[src/rtl/mem_stage_ctrl.sv]
`default_nettype none
// +--------------------------------------------------------------------------+
// | Module      : mem_stage_ctrl                                             |
// | Description : MEM-stage data-memory access controller. Latches a         |
// |               load/store from EX/MEM, runs a req/ack handshake with an   |
// |               optional timeout, stalls the pipeline until the access     |
// |               completes and presents load data to MEM/WB.                |
// | Options     : define MEM_ALIGN_CHECK_EN to reject word-misaligned        |
// |               accesses (misalign_o pulse, no memory request).            |
// | Revision    : 1.0 - initial release                                      |
// +--------------------------------------------------------------------------+
module mem_stage_ctrl #(
  parameter int DATA_W  = 32,
  parameter int TIMEOUT = 16
) (
  input  logic              clk_i,
  input  logic              rst_i,
  input  logic              MemRead_i,
  input  logic              MemWrite_i,
  input  logic [DATA_W-1:0] ALUresult_i,
  input  logic [DATA_W-1:0] RDdata_i,
  output logic              mem_req_o,
  output logic              mem_we_o,
  output logic [DATA_W-1:0] mem_addr_o,
  output logic [DATA_W-1:0] mem_wdata_o,
  input  logic              mem_ack_i,
  input  logic [DATA_W-1:0] mem_rdata_i,
  output logic              stall_o,
  output logic [DATA_W-1:0] MemData_o,
  output logic              bus_err_o,
  output logic              misalign_o
);

  // Counter only has to reach TIMEOUT-1; keep at least one bit so a
  // disabled timeout (TIMEOUT == 0) still elaborates cleanly.
  localparam int CNT_W = (TIMEOUT > 1) ? $clog2(TIMEOUT) : 1;
  localparam logic [CNT_W-1:0] c_cnt_last = CNT_W'(TIMEOUT - 1);
  localparam logic c_to_en = (TIMEOUT != 0);

  typedef enum logic [1:0] {
    ST_IDLE   = 2'd0,
    ST_ACCESS = 2'd1,
    ST_DONE   = 2'd2
  } state_t;

  state_t              state_q, state_d;
  logic                req_q, req_d;
  logic                we_q, we_d;
  logic [DATA_W-1:0]   addr_q, addr_d;
  logic [DATA_W-1:0]   wdata_q, wdata_d;
  logic [DATA_W-1:0]   rdata_q, rdata_d;
  logic [CNT_W-1:0]    cnt_q, cnt_d;
  logic                bus_err_q, bus_err_d;
  logic                w_mem_op;

  assign w_mem_op = MemRead_i | MemWrite_i;

`ifdef MEM_ALIGN_CHECK_EN
  logic misalign_q, misalign_d;
  logic w_misaligned;
  assign w_misaligned = (ALUresult_i[1:0] != 2'b00);
  assign misalign_o   = misalign_q;
`else
  assign misalign_o   = 1'b0;
`endif

  // Next-state and next-output logic; all registers hold unless told otherwise.
  always_comb begin
    state_d   = state_q;
    req_d     = req_q;
    we_d      = we_q;
    addr_d    = addr_q;
    wdata_d   = wdata_q;
    rdata_d   = rdata_q;
    cnt_d     = cnt_q;
    bus_err_d = 1'b0;
`ifdef MEM_ALIGN_CHECK_EN
    misalign_d = 1'b0;
`endif
    case (state_q)
      ST_IDLE: begin
        if (w_mem_op) begin
`ifdef MEM_ALIGN_CHECK_EN
          if (w_misaligned) begin
            // Rejected before reaching memory; DONE lets EX/MEM advance.
            misalign_d = 1'b1;
            state_d    = ST_DONE;
          end else
`endif
          begin
            addr_d  = ALUresult_i;
            wdata_d = RDdata_i;
            we_d    = MemWrite_i;
            req_d   = 1'b1;
            cnt_d   = '0;
            state_d = ST_ACCESS;
          end
        end
      end
      ST_ACCESS: begin
        if (mem_ack_i) begin
          // Ack wins over a simultaneous timeout expiry.
          req_d   = 1'b0;
          state_d = ST_DONE;
          if (!we_q) rdata_d = mem_rdata_i;
        end else if (c_to_en && (cnt_q == c_cnt_last)) begin
          req_d     = 1'b0;
          bus_err_d = 1'b1;
          if (!we_q) rdata_d = '1;
          state_d   = ST_DONE;
        end else begin
          cnt_d = cnt_q + 1'b1;
        end
      end
      ST_DONE: begin
        // EX/MEM still holds the finished instruction here, so never restart.
        state_d = ST_IDLE;
      end
      default: begin
        state_d = ST_IDLE;
      end
    endcase
  end

  // State and output registers with synchronous reset.
  always_ff @(posedge clk_i) begin
    if (rst_i) begin
      state_q   <= ST_IDLE;
      req_q     <= 1'b0;
      we_q      <= 1'b0;
      addr_q    <= '0;
      wdata_q   <= '0;
      rdata_q   <= '0;
      cnt_q     <= '0;
      bus_err_q <= 1'b0;
`ifdef MEM_ALIGN_CHECK_EN
      misalign_q <= 1'b0;
`endif
    end else begin
      state_q   <= state_d;
      req_q     <= req_d;
      we_q      <= we_d;
      addr_q    <= addr_d;
      wdata_q   <= wdata_d;
      rdata_q   <= rdata_d;
      cnt_q     <= cnt_d;
      bus_err_q <= bus_err_d;
`ifdef MEM_ALIGN_CHECK_EN
      misalign_q <= misalign_d;
`endif
    end
  end

  assign stall_o     = ((state_q == ST_IDLE) && w_mem_op) || (state_q == ST_ACCESS);
  assign mem_req_o   = req_q;
  assign mem_we_o    = we_q;
  assign mem_addr_o  = addr_q;
  assign mem_wdata_o = wdata_q;
  assign MemData_o   = rdata_q;
  assign bus_err_o   = bus_err_q;

endmodule
`default_nettype wire

[config.mk]
export PLATFORM = asap7
export DESIGN_NAME = mem_stage_ctrl
export DESIGN_NICKNAME = d
export VERILOG_FILES = /design/src/rtl/mem_stage_ctrl.sv
export SDC_FILE = /design/constraint.sdc
export NUM_CORES = 1
export LEC_CHECK = 0
export ABC_AREA = 0
export BUFFER_PORTS_ARGS = -buffer_cell BUFx2_ASAP7_75t_R
export CAP_MARGIN = 10
export CORE_AREA = 1 1 12.3 12.5
export CORNER = WC
export CTS_BUF_LIST = BUFx8_ASAP7_75t_R BUFx16f_ASAP7_75t_R
export DETAILED_ROUTE_END_ITERATION = 10
export DIE_AREA = 0 0 13.3 13.5
export PLACE_DENSITY = 0.89
export SYNTH_ARGS = -nofsm -noshare
export SYNTH_HDL_FRONTEND = slang
export SYNTH_SLANG_ARGS = --single-unit
[constraint.sdc]
# times in ps, capacitances in fF
create_clock -name clk_i -period 930 [get_ports clk_i]
set_clock_uncertainty 10 [all_clocks]
set_input_delay 0 -clock clk_i [delete_from_list [all_inputs] [get_ports clk_i]]
set_output_delay 0 -clock clk_i [all_outputs]
set_load 10 [all_outputs]
* After elaboration in Yosys (flattened, before gate mapping)
Index checks and enable logic that the tools add are counted.
** Cells by class
- $add $sub $neg :: 1
- Equality and inequality tests :: 6
- Muxes and demuxes :: 17
- Bitwise operators :: 3
- Reduce and logical (&&, ||, !) cells :: 11
** Operators by type and width (count)
- $mux W32 :: 4
- $mux W4 :: 3
- $pmux W4 S2 :: 1
- $mux W2 :: 3
- $ne A2 B2 Y1 const B :: 3
- $reduce_and A3 Y1 :: 2
- $add A4 B1 Y4 const B :: 1
- $eq A4 B4 Y1 const B :: 1
- $mux W1 :: 4
- $pmux W2 S2 :: 1
- $reduce_and A2 Y1 :: 2
- $reduce_and A4 Y1 :: 1
- $reduce_bool A2 Y1 :: 2
- $ne A3 B3 Y1 const B :: 1
- $reduce_or A3 Y1 :: 1
- $eq A2 B1 Y1 const B :: 1
- $logic_not A2 Y1 :: 1
- $not A1 Y1 :: 2
- $pmux W1 S2 :: 1
- $logic_and A1 B1 Y1 :: 1
- $logic_or A1 B1 Y1 :: 1
- $or A1 B1 Y1 :: 1
** Word-level totals
- Register bits after elaboration :: 105
- Word-level logic and storage cells :: 46

* Longest topological paths before layout
Gate-level depths: netlist of run 1.
- Word-level depth :: 4
- Gate-level depth with buffers :: 7
- Mapped depth without buffers :: 4

* Least setup slack after synthesis of run 1
Ideal clock, no wire load.
- Kind :: flip-flop to flip-flop
- Start point :: register cnt_q[2]
- End point :: register rdata_q[1] (netlist: MemData_o[1])
- Library setup time :: 29.9 ps
- Data arrival time :: 309.6 ps
- Data required time :: 890.1 ps
- Slack :: 580.5 ps
- Cell stages (with the launch flop) :: 6
- Path buffers :: 1
- Path through :: DFFHQNx1 OR4x1 NAND2x1 NAND3x1 BUFx3 AOI221x1
** Between the ends
- Cells in the longest elaborated chain, start to end :: 3
** Ends and longest elaborated chain
- from (decl) :: line 52 : logic [CNT_W-1:0] cnt_q, cnt_d;
- from (signal assigned) :: line 146 : cnt_q <= cnt_d;
- $eq A4 B4 Y1 :: line 106 : end else if (c_to_en && (cnt_q == c_cnt_last)) begin
- $reduce_bool A2 Y1 (no source line)
- $reduce_and A3 Y1 (no source line)
- to (signal assigned) :: line 145 : rdata_q <= rdata_d;
- to (decl) :: line 51 : logic [DATA_W-1:0] rdata_q, rdata_d;
Every way passes these cells.
A chain may end at the register's enable or synchronous reset.

* Final worst setup path of run 1
- Start point :: register state_q[1]
- End point :: register wdata_q[14] (netlist: mem_wdata_o[14])
** Between the ends
- Cells in the longest elaborated chain, start to end :: 2
** Ends and longest elaborated chain
- from (decl) :: line 46 : state_t state_q, state_d;
- from (signal assigned) :: line 140 : state_q <= state_d;
- $logic_not A2 Y1 :: line 80 : case (state_q)
- $reduce_and A2 Y1 (no source line)
- to (signal assigned) :: line 144 : wdata_q <= wdata_d;
- to (decl) :: line 50 : logic [DATA_W-1:0] wdata_q, wdata_d;
Every way passes these cells.

==> impl_results.md, run 1 <==
* Gr ovfl total at 0
* PostCTS Resize Cnt at 0
* Area grow syn2layout at 40.7%
* Clk sinks at 105
* Die height at 13.5 um
* Final nets at 983
* Chip Width at 13.3 um
* Synth unique cells at 24
* Synth Net Count at 635
* Worst Tran Pin Value at 280 ps
* Ant diodes at 0
* Final Wtd Congestion at 0.560
* Critical path class: flip-flop to flip-flop
* Worst slack at placement at 410 ps
* Placed Cells at 726
* Worst-Skew Late Latency at 77 ps
* R2r worst-path depth at 4
* Top FF cell, synth: DFFHQNx1
* Headroom to the max-slew limit at 12.6%
* Crit start category: flip-flop
* Mapped Avg Cell Area at 0.128 um2
* Flop2flop setup slack at 379 ps
* Fin. Hold Viols at 0
* Wire per inst at 1.87 um
* Tot GR Track Use at 11.0%
* Seq/Total Area, Yosys at 44.7%
* Max Cap Violations at 0
* Worst Hold Path EP: MemData_o[19]$_SDFFE_PP0P_
* Std-Cell Core Area at 127 um2
* Post-route setup TNS at 0 ps
* Min Tclk post-route at 551 ps
* Starting density of the core at 53.8%
* Status: finished clean
* Global-route wire length before repair at 2560 um
* Post-synthesis async set-or-reset flop share at 0%
* Vias in the first global route at 5506
* Flops & latches, synth at 105
* RR Endpoint: mem_wdata_o[14]$_SDFFE_PP0P_
* CTS clk-pin slew, worst paths at 33 ps
* CTS max path bufs at 2
* FMAX at 1.82 GHz
* DRT Wirelength at 1810 um
* Fillers at 469
* Top Ports at 202
* DRC viols at 0
* Worst Hold Launch: mem_rdata_i[19]
* Top cell type's share of synthesized area at 44.7%
* CP peak stage delay at 147 ps
* Synth warn at 1
* Root Driver: BUFx8
* WP data required at 990 ps
* Synth top cells by count: 139 x INVx1, 105 x DFFHQNx1, 67 x BUFx2, 67 x OA211x2, 66 x NAND2x1
* Hold WC Path Type: input pin to flip-flop
* Hold path depth at 5
* Final HPWL DP at 1030 um
* Critical path's slowest cell: NAND3x2
* Reg-to-reg critical path startpoint: state_q[1]$_SDFFE_PP0P_
* CP Cell Sequence: NAND3x2, BUFx5, NAND2x1, OA211x2
* Critical Path Sink Type: flip-flop
* Largest area contributor in the netlist: DFFHQNx1
* Via Count at 5889
* Pre-antenna DRT Iters at 4
* CTS Buf Count at 9
* Worst EP arrival at 611 ps
* PortBufs at 200
* RSZ-0062 raised after global routing: no
* Mapped Area at 68.6 um2
* # rows at 42
* Final core utilization at 75.7%
* Area of the multi-input gates at 23.0 um2
* CTS tree: built
* Top cells by area, synth: DFFHQNx1 45%, OA211x2 11%, AOI221x1 9.5%
* Crit-path max FO at 64
* Top-count cell post-synth: INVx1
* Post-route insts no fill at 971
* Worst Slack Setup Final at 379 ps
* Largest net degree at the start of global routing at 65
* H-Tree Depth at 3
* Post-Syn Instances at 534
* Fraction of layout cells with a size suffix above 1 at 59.4%
* Antenna-violating nets left at 0
* Final period util at 59.2%
* Max VDD drop at 2510 uV
* Die area at 180 um2
* DR vias/cell at 6.06
* Final number of setup-violating endpoints at 0
* Setup bufs post-CTS at 0
* Register area at 30.6 um2
* Max-slew violations at 0
* Cell Pwr Density at 3130 nW/um2
* P_leak at 1140 nW
* Initial drt markers at 117
cells by family after synthesis:
group,count (synthesis),synth area share (%)
other,1,0.0638
flip-flops,105,44.7
AO/OA/AOI/OAI,106,22.2
AND/OR/NAND/NOR,85,11.4
buffers and inverters,237,21.7
flip-flops by register name, summed over array words and instances, names as in the netlist:
register	cells
MemData_o	32
state_q	2
bus_err_o	1
mem_req_o	1
cnt_q	4
mem_wdata_o	32
mem_addr_o	32
mem_we_o	1
through the flow:
stage	instance area, um2	power [W]	hold slack, ps
2_1_floorplan	68.6	0.000208	2.45
3_3_place_gp	77.3	0.000216	31.0
3_5_place_dp	77.3	0.000217	31.2
4_1_cts	90.7	0.000295	-41.0
5_1_grt	96.5	0.000308	3.31
6_report	96.5	0.000301	2.81
worst max-delay path, delay by kind of cell, from the launching register on:
| family | cells | cell delay [ps] |
|---|---|---|
| AND/OR/NAND/NOR | 2 | 174 |
| flip-flops | 1 | 116 |
| AO/OA/AOI/OAI | 1 | 63 |
| buffers and inverters | 1 | 140 |
cell usage in the layout (no fill, tap or decap), types with 2 or more instances in the layout:
cell      instances
AND2x2            4
AND3x1            6
AOI221x1         32
BUFx2           434
BUFx8            10
DFFHQNx1        105
INVx1           139
INVx5             2
NAND2x1          66
OA211x2          67
OA21x2            2
OAI21x1           2
OR3x1             3
worst max-delay path by stage:
stage                                   endpoint               startpoint
floorplan              MemData_o[1]$_SDFFE_PP0P_    cnt_q[2]$_SDFFE_PP0P_
global placement    mem_wdata_o[15]$_SDFFE_PP0P_  state_q[1]$_SDFFE_PP0P_
detailed placement   mem_wdata_o[9]$_SDFFE_PP0P_  state_q[1]$_SDFFE_PP0P_
CTS                 mem_wdata_o[17]$_SDFFE_PP0P_  state_q[1]$_SDFFE_PP0P_
global route         mem_addr_o[27]$_SDFFE_PP0P_  state_q[1]$_SDFFE_PP0P_
finish              mem_wdata_o[14]$_SDFFE_PP0P_  state_q[1]$_SDFFE_PP0P_
metal layers:
metal  global-route usage (%)  up-vias  routed length, um
M1                          -     2314                  -
M7                          0        -                  0
M3                       23.2      437                967
M6                          0        0                  0
M5                       5.95        0                122
M2                       20.3     2999                550
M4                       4.63      139                172
final cells by class:
type / count / area share [%]
clock inverters: 5 / 0.453
clock buffers: 11 / 2.15
multi-input cells: 191 / 23.8
well taps: 84 / 2.54
flip-flops and latches: 105 / 31.7
inverters: 139 / 6.32
tie cells: 1 / 0.0453
repair buffers: 435 / 32.9
where the power goes:
| part | switching, W | total (W) | leakage, nW | internal, W |
|---|---|---|---|---|
| Clock | 0.0000367 | 0.0000733 | 47.1 | 0.0000366 |
| Sequential | 0.00000746 | 0.000127 | 291 | 0.000119 |
| Combinational | 0.0000634 | 0.000101 | 798 | 0.0000371 |
what timing repair did:
item | in CTS | in global routing
setup endpoints to repair | 0 | 0
hold endpoints to repair | 101 | 41
hold buffers | 150 | 79
Note: power is estimated with default switching activity, not from simulation.
==> run 2, diff against run 1 <==
- ABC_AREA: 0 -> 1
- CORE_AREA: 1 1 12.3 12.5 -> 1 1 13.6 13.8
- DIE_AREA: 0 0 13.3 13.5 -> 0 0 14.6 14.8
- PLACE_DENSITY: 0.89 -> 0.8
- clock period: 930 -> 450 ps (I/O delays scaled with it)
==> run 2 against run 1 <==
Largest power group unchanged. Area after synthesis is 4.4% higher. Highest routed layer unchanged. Setup slack worse by 340 ps. Synthesized cell count is 9.0% higher. Clock power is 100% higher. Total power is 120% higher. First-iteration DRC count is 28% higher. Hold slack better by 2.0 ps.
==> impl_results.md, run 2 <==
* Final HPWL DP at 1080 um (+4.8%)
* Most frequent cells in the layout: 396 x BUFx2, 136 x INVx1, 132 x OA21x2, 105 x DFFHQNx1, 39 x NOR2x1
* DRC viols at 0 (unchanged)
* Area grow syn2layout at 43.9%
* Synth top cells by count: 138 x INVx1, 132 x OA21x2, 105 x DFFHQNx1
* Hold path depth at 5 (unchanged)
* Most common cell after layout, fill and taps aside: BUFx2
* CP peak stage delay at 101 ps (-45 ps)
* Post-synthesis async set-or-reset flop share at 0% (unchanged)
* Largest net degree at the start of global routing at 69 (+6.2%)
* Worst Tran Pin Value at 258 ps (-22.1 ps)
* Area of the multi-input gates at 31.3 um2 (+36%)
* CTS clk-pin slew, worst paths at 28 ps (-4 ps)
* Std-Cell Core Area at 159 um2 (+25%)
* Hold Worst Slack at 4.81 ps (+1.99 ps)
* Die height at 14.8 um (+9.6%)
* Worst path bufs/invs at 2 (+1)
* Tot GR Track Use at 10.3% (-0.74 points)
* Global-route wire length before repair at 2860 um (+12%)
* CTS Buf Count at 9 (unchanged)
* Top-count cell post-synth: INVx1
* Max VDD drop at 2170 uV (-14%)
* Crit start category: flip-flop
* H-Tree Depth at 3 (unchanged)
* Pre-antenna DRT Iters at 4 (unchanged)
* Die area at 216 um2 (+20%)
* Critical Path Sink Type: flip-flop
* Fraction of layout cells with a size suffix above 1 at 61.7% (+2.3 points)
* Register area at 30.6 um2 (unchanged)
* Critical path's slowest cell: DFFHQNx1
* # rows at 47 (+12%)
* Sequential fraction of design power at 39.2% (-2.9 points)
* CP most frequent cell: OA21x2
* Initial drt markers at 150 (+28%)
* P_leak at 1380 nW (+22%)
* Clock network power share at 22.7% (-1.6 points)
* Chip Width at 14.6 um (+9.8%)
* DRT Wirelength at 1830 um (+0.83%)
* Fillers at 755 (+61%)
* Switch share at 35.6% (-0.083 points)
* CTS tree: built
* Gr ovfl total at 0 (unchanged)
* Synth warn at 1 (unchanged)
* Vias in the first global route at 6187 (+12%)
* Worst Hold Launch: mem_rdata_i[18]
* Worst-Skew Late Latency at 79 ps (about the same)
* R2r worst-path depth at 6 (+2)
* WP depth at 6 (+2)
* Worst EP arrival at 463 ps (-149 ps)
* Top cells by area, synth: DFFHQNx1 43%, OA21x2 19%, INVx1 8.4%
* Reg-to-reg critical path startpoint: state_q[0]$_SDFFE_PP0P_
* Via Count at 6378 (+8.3%)
* Top FF cell, synth: DFFHQNx1
* RSZ-0062 raised after global routing: no
* Synth Net Count at 683 (+7.6%)
* Status: finished clean
* Max Cap Violations at 0 (unchanged)
* Combinational power share at 38.1% (+4.5 points)
* Post-route setup TNS at 0 ps (unchanged)
* Final period util at 91.6% (+32 points)
* P_sw at 0.000232 W (+120%)
* Ant diodes at 0 (unchanged)
* Post-Syn Instances at 582 (+9.0%)
* Final nets at 1056 (+7.4%)
* Top Ports at 202 (unchanged)
* Largest area contributor in the netlist: DFFHQNx1
* Seq/Total Area, Yosys at 42.8% (-1.9 points)
* Clk sinks at 105 (unchanged)
* Antenna-violating nets left at 0 (unchanged)
* Min Tclk post-route at 412 ps (-138 ps)
* Final number of setup-violating endpoints at 0 (unchanged)
* Flop2flop setup slack at 38 ps (-342 ps)
* DR vias/cell at 6.06 (-0.13%)
* Flops & latches, synth at 105 (unchanged)
* Hold WC Path Type: input pin to flip-flop
* Cell Pwr Density at 6330 nW/um2 (+100%)
* Internal at 0.000418 W (+120%)
* Final Wtd Congestion at 0.560 (about the same)
* Fin. Hold Viols at 0 (unchanged)
* Mapped Avg Cell Area at 0.123 um2 (-4.2%)
* CTS max path bufs at 2 (unchanged)
* Root Driver: BUFx8
* Headroom to the max-slew limit at 19.5% (+6.9 points)
* CP Cell Sequence: NAND2x1, NOR2x1, BUFx6f, OA21x2, OA21x2, BUFx2
* RR Endpoint: mem_wdata_o[28]$_SDFFE_PP0P_
* FMAX at 2.43 GHz (+34%)
* PostCTS Resize Cnt at 0 (unchanged)
* Worst Hold Path EP: MemData_o[18]$_SDFFE_PP0P_
* Starting density of the core at 45.0% (-8.8 points)
* Max-slew violations at 0 (unchanged)
* Wire per inst at 1.74 um (-7.0%)
* Synth unique cells at 20 (-17%)
* Mapped Area at 71.6 um2 (+4.4%)
* WP data required at 500 ps (-490 ps)
* PortBufs at 200 (unchanged)
* Critical path class: flip-flop to flip-flop
* Top cell type's share of synthesized area at 42.8% (-1.9 points)
* Top Family by Delay on Critical Path: flip-flops
* Crit-path max FO at 66 (+3.1%)
run 2: cell count changes in the layout (fill, tap and decap cells not counted), sizes merged, moves of 40 or more:
cell	previous run	this run
OA21	2	132
NOR2	1	41
OA211	67	0
NAND2	66	13
run 2: worst max path at each step:
stage                            startpoint                      endpoint  slack (ps)
floorplan             cnt_q[0]$_SDFFE_PP0P_        mem_req_o$_SDFFE_PP0P_          94
finish              state_q[0]$_SDFFE_PP0P_  mem_wdata_o[28]$_SDFFE_PP0P_          38
global placement    state_q[0]$_SDFFE_PP0P_         cnt_q[0]$_SDFFE_PP0P_          74
CTS                 state_q[0]$_SDFFE_PP0P_                       stall_o          42
global route        state_q[0]$_SDFFE_PP0P_                       stall_o          27
detailed placement  state_q[0]$_SDFFE_PP0P_         cnt_q[1]$_SDFFE_PP0P_          69
run 2: final cells by class:
type                       count  area share (%)
clock inverter                 4           0.283
tap                           94            2.66
timing repair buffer         404            28.9
tie                            1          0.0425
inverter                     139            5.97
sequential                   105            29.7
clock buffer                  11            2.01
multi-input combinational    295            30.4
run 2: logic make-up (layout without fill, tap and decap cells):
family | count (synthesis) | after routing | synth area share [%]
buffers and inverters | 181 | 558 | 13.5
other | 1 | 1 | 0.0611
and+or+nand+nor | 121 | 121 | 18.0
xor gates and xnor gates | 1 | 1 | 0.224
AOI/OAI and AO/OA | 173 | 173 | 25.5
DFF | 105 | 105 | 42.8
run 2: through the flow:
step	setup WS (ps)	total power, W	instances	utilization, %	instance area [um2]
after floorplan	94.3	0.000438	582	-	71.6
after global placement	73.7	0.000479	845	54.5	86.6
after CTS	42.5	0.000647	1034	63.9	102
after global routing	26.9	0.000668	1053	64.8	103
final	37.6	0.000652	1053	64.8	103
after detailed placement	68.6	0.000479	845	54.5	86.6
run 2: what timing repair did:
action	CTS	global route
setup buffers	0	0
hold buffers	174	19
endpoints found under the hold margin	65	7
run 2: worst reg2reg max path: cells and delay by family (launching register included):
family / cells / stage delay, ps
buffers and inverters: 2 / 88
flip-flops: 1 / 101
AO/OA/AOI/OAI: 2 / 139
AND/OR/NAND/NOR: 2 / 57
run 2: power groups by stage:
stage | Combinational (W) | Sequential, W | Clock, W
finish | 0.000248 | 0.000256 | 0.000148
global route | 0.000257 | 0.000257 | 0.000154
CTS | 0.000243 | 0.000256 | 0.000148
detailed placement | 0.000216 | 0.000263 | 0
global placement | 0.000216 | 0.000263 | 0
floorplan | 0.000176 | 0.000262 | 0
run 2: metal layers:
| metal | up-vias | wire, um | global-route usage (%) |
|---|---|---|---|
| M7 | - | 0 | 0 |
| M6 | 0 | 0 | 0 |
| M5 | 0 | 106 | 4.42 |
| M4 | 124 | 254 | 5.61 |
| M3 | 451 | 828 | 19.4 |
| M2 | 3254 | 637 | 21.2 |
| M1 | 2549 | - | - |
==> run 3, diff against run 2 <==
- CORE_AREA: 1 1 13.6 13.8 -> 0.8 0.8 13.4 13.6
- DIE_AREA: 0 0 14.6 14.8 -> 0 0 14.2 14.4
==> run 3 against run 2 <==
Fmax is 0.53% higher. Combinational power about the same. Non-clock buffer count unchanged. Largest power group unchanged.
==> impl_results.md, run 3 (synthesized netlist as in run 2, its figures left out) <==
* Clk sinks at 105 (unchanged)
* Fraction of layout cells with a size suffix above 1 at 61.7% (-0.064 points)
* Std-Cell Core Area at 160 um2 (+0.43%)
* Critical path's slowest cell: DFFHQNx1
* Hold WC Path Type: input pin to flip-flop
* Initial drt markers at 101 (-33%)
* Flop2flop setup slack at 41 ps (+3 ps)
* PortBufs at 200 (unchanged)
* Max-slew violations at 0 (unchanged)
* Worst Tran Pin Value at 255 ps (-2.48 ps)
* Starting density of the core at 44.8% (-0.19 points)
* Root Driver: BUFx8
* Wire per inst at 1.67 um (-4.0%)
* WP data required at 440 ps (-60 ps)
* Max Cap Violations at 0 (unchanged)
* FMAX at 2.44 GHz (+0.53%)
* DR vias/cell at 5.94 (-1.9%)
* Chip Width at 14.2 um (-2.7%)
* Fin. Hold Viols at 0 (unchanged)
* Hold Worst Slack at 3.40 ps (-1.41 ps)
* Post-route setup TNS at 0 ps (unchanged)
* Die area at 204 um2 (-5.4%)
* Area of the multi-input gates at 31.3 um2 (unchanged)
* Register area at 30.6 um2 (unchanged)
* Final period util at 91.2% (-0.48 points)
* H-Tree Depth at 3 (unchanged)
* CP Cell Sequence: NAND2x1, NOR2x1, INVx3, NAND2x1, BUFx2
* Hold path depth at 5 (unchanged)
* Final HPWL DP at 1030 um (-4.7%)
* Headroom to the max-slew limit at 20.3% (+0.78 points)
* Final nets at 1056 (unchanged)
* Status: finished clean
* Pre-antenna DRT Iters at 4 (unchanged)
* Setup bufs post-CTS at 0 (unchanged)
* Worst-Skew Late Latency at 78 ps (about the same)
* Vias in the first global route at 6084 (-1.7%)
* Die height at 14.4 um (-2.7%)
* CP most frequent cell: NAND2x1
* DRC viols at 0 (unchanged)
* Post-route insts no fill at 1054 (+0.095%)
* Reg-to-reg critical path startpoint: state_q[0]$_SDFFE_PP0P_
* CTS clk-pin slew, worst paths at 29 ps (about the same)
* Tot GR Track Use at 10.4% (+0.14 points)
* R2r worst-path depth at 6 (unchanged)
* Most frequent cells in the layout: 397 x BUFx2, 137 x INVx1, 132 x OA21x2, 105 x DFFHQNx1, 39 x NOR2x1
* Fillers at 748 (-0.93%)
* Critical path class: flip-flop to output port
* Top Ports at 202 (unchanged)
* Critical Path Sink Type: output port
* CP peak stage delay at 103 ps (+2 ps)
* Antenna-violating nets left at 0 (unchanged)
* Most common cell after layout, fill and taps aside: BUFx2
* CTS max path bufs at 2 (unchanged)
* RSZ-0062 raised after global routing: no
* Max VDD drop at 2520 uV (+16%)
* Worst EP arrival at 400 ps (-62 ps)
* Min Tclk post-route at 410 ps (-2.17 ps)
* CTS tree: built
* Crit start category: flip-flop
* CTS Buf Count at 9 (unchanged)
* Final number of setup-violating endpoints at 0 (unchanged)
* Global-route wire length before repair at 2750 um (-3.7%)
* Area grow syn2layout at 44.1%
* Worst Hold Launch: mem_rdata_i[28]
* RR Endpoint: mem_addr_o[24]$_SDFFE_PP0P_
* Placed Cells at 845 (unchanged)
* Gr ovfl total at 0 (unchanged)
* Via Count at 6261 (-1.8%)
* DRT Wirelength at 1760 um (-3.9%)
* Pwr Total at 0.000646 W (-0.90%)
* Ant diodes at 0 (unchanged)
* Final Wtd Congestion at 0.555 (-0.77%)
* P_leak at 1380 nW (about the same)
* Worst Hold Path EP: MemData_o[28]$_SDFFE_PP0P_
* Largest net degree at the start of global routing at 69 (unchanged)
* Cell Pwr Density at 6260 nW/um2 (-1.1%)
* Crit-path max FO at 31 (-53%)
* # rows at 47 (unchanged)
run 3: changes by cell type in the layout (fill, tap and decap cells not counted), sizes merged:
cell	delta
CKINVDC	+1
run 3: layer usage:
metal  wire, um  track usage, %  vias to the layer above
M1            -               -                     2550
M2          605            21.5                     3178
M3          856            21.0                      432
M4          224            4.95                      101
M5           70            3.55                        0
M6            0               0                        0
M7            0               0                        -
run 3: how the worst max path moves through the flow:
stage                                 start                      to  slack [ps]  cells past startpoint
global route        state_q[0]$_SDFFE_PP0P_                 stall_o          23                      5
detailed placement  state_q[0]$_SDFFE_PP0P_   cnt_q[3]$_SDFFE_PP0P_          57                      6
finish              state_q[0]$_SDFFE_PP0P_                 stall_o          40                      5
floorplan             cnt_q[0]$_SDFFE_PP0P_  mem_req_o$_SDFFE_PP0P_          94                      6
global placement    state_q[0]$_SDFFE_PP0P_   cnt_q[3]$_SDFFE_PP0P_          59                      6
CTS                 state_q[0]$_SDFFE_PP0P_                 stall_o          32                      5
run 3: per-stage QoR:
| stage | util (%) | area, um2 | setup WS (ps) |
|---|---|---|---|
| after detailed placement | 54.3 | 86.7 | 56.8 |
| after CTS | 63.8 | 102 | 32.4 |
| final | 64.6 | 103 | 39.8 |
| after global placement | 54.3 | 86.7 | 58.7 |
| after floorplan | - | 71.6 | 94.3 |
| after global routing | 64.6 | 103 | 23.0 |
run 3: cell type report:
type	count	share of cell area [%]
Multi-Input combinational cell	295	30.3
Sequential cell	105	29.7
Timing Repair Buffer	404	28.9
Inverter	139	5.96
Tap cell	94	2.66
Clock buffer	11	1.86
Clock inverter	5	0.537
Tie cell	1	0.0424
run 3: where the power goes:
part | switching (W) | leakage, nW | internal (W)
clock | 0.0000734 | 41.0 | 0.0000683
sequential | 0.00000876 | 292 | 0.000246
combinational | 0.000149 | 1050 | 0.0000989
total | 0.000231 | 1380 | 0.000413
run 3: repair_timing:
action                                 4_1_cts  5_1_grt
hold buffers                               174       19
gates resized for setup                      0        0
endpoints found under the hold margin       65        7
run 3: worst max-delay path, delay by kind of cell (launching register included):
family                 cells  cell delay, ps
AND/OR/NAND/NOR            3              90
flip-flops                 1             103
buffers and inverters      2             126
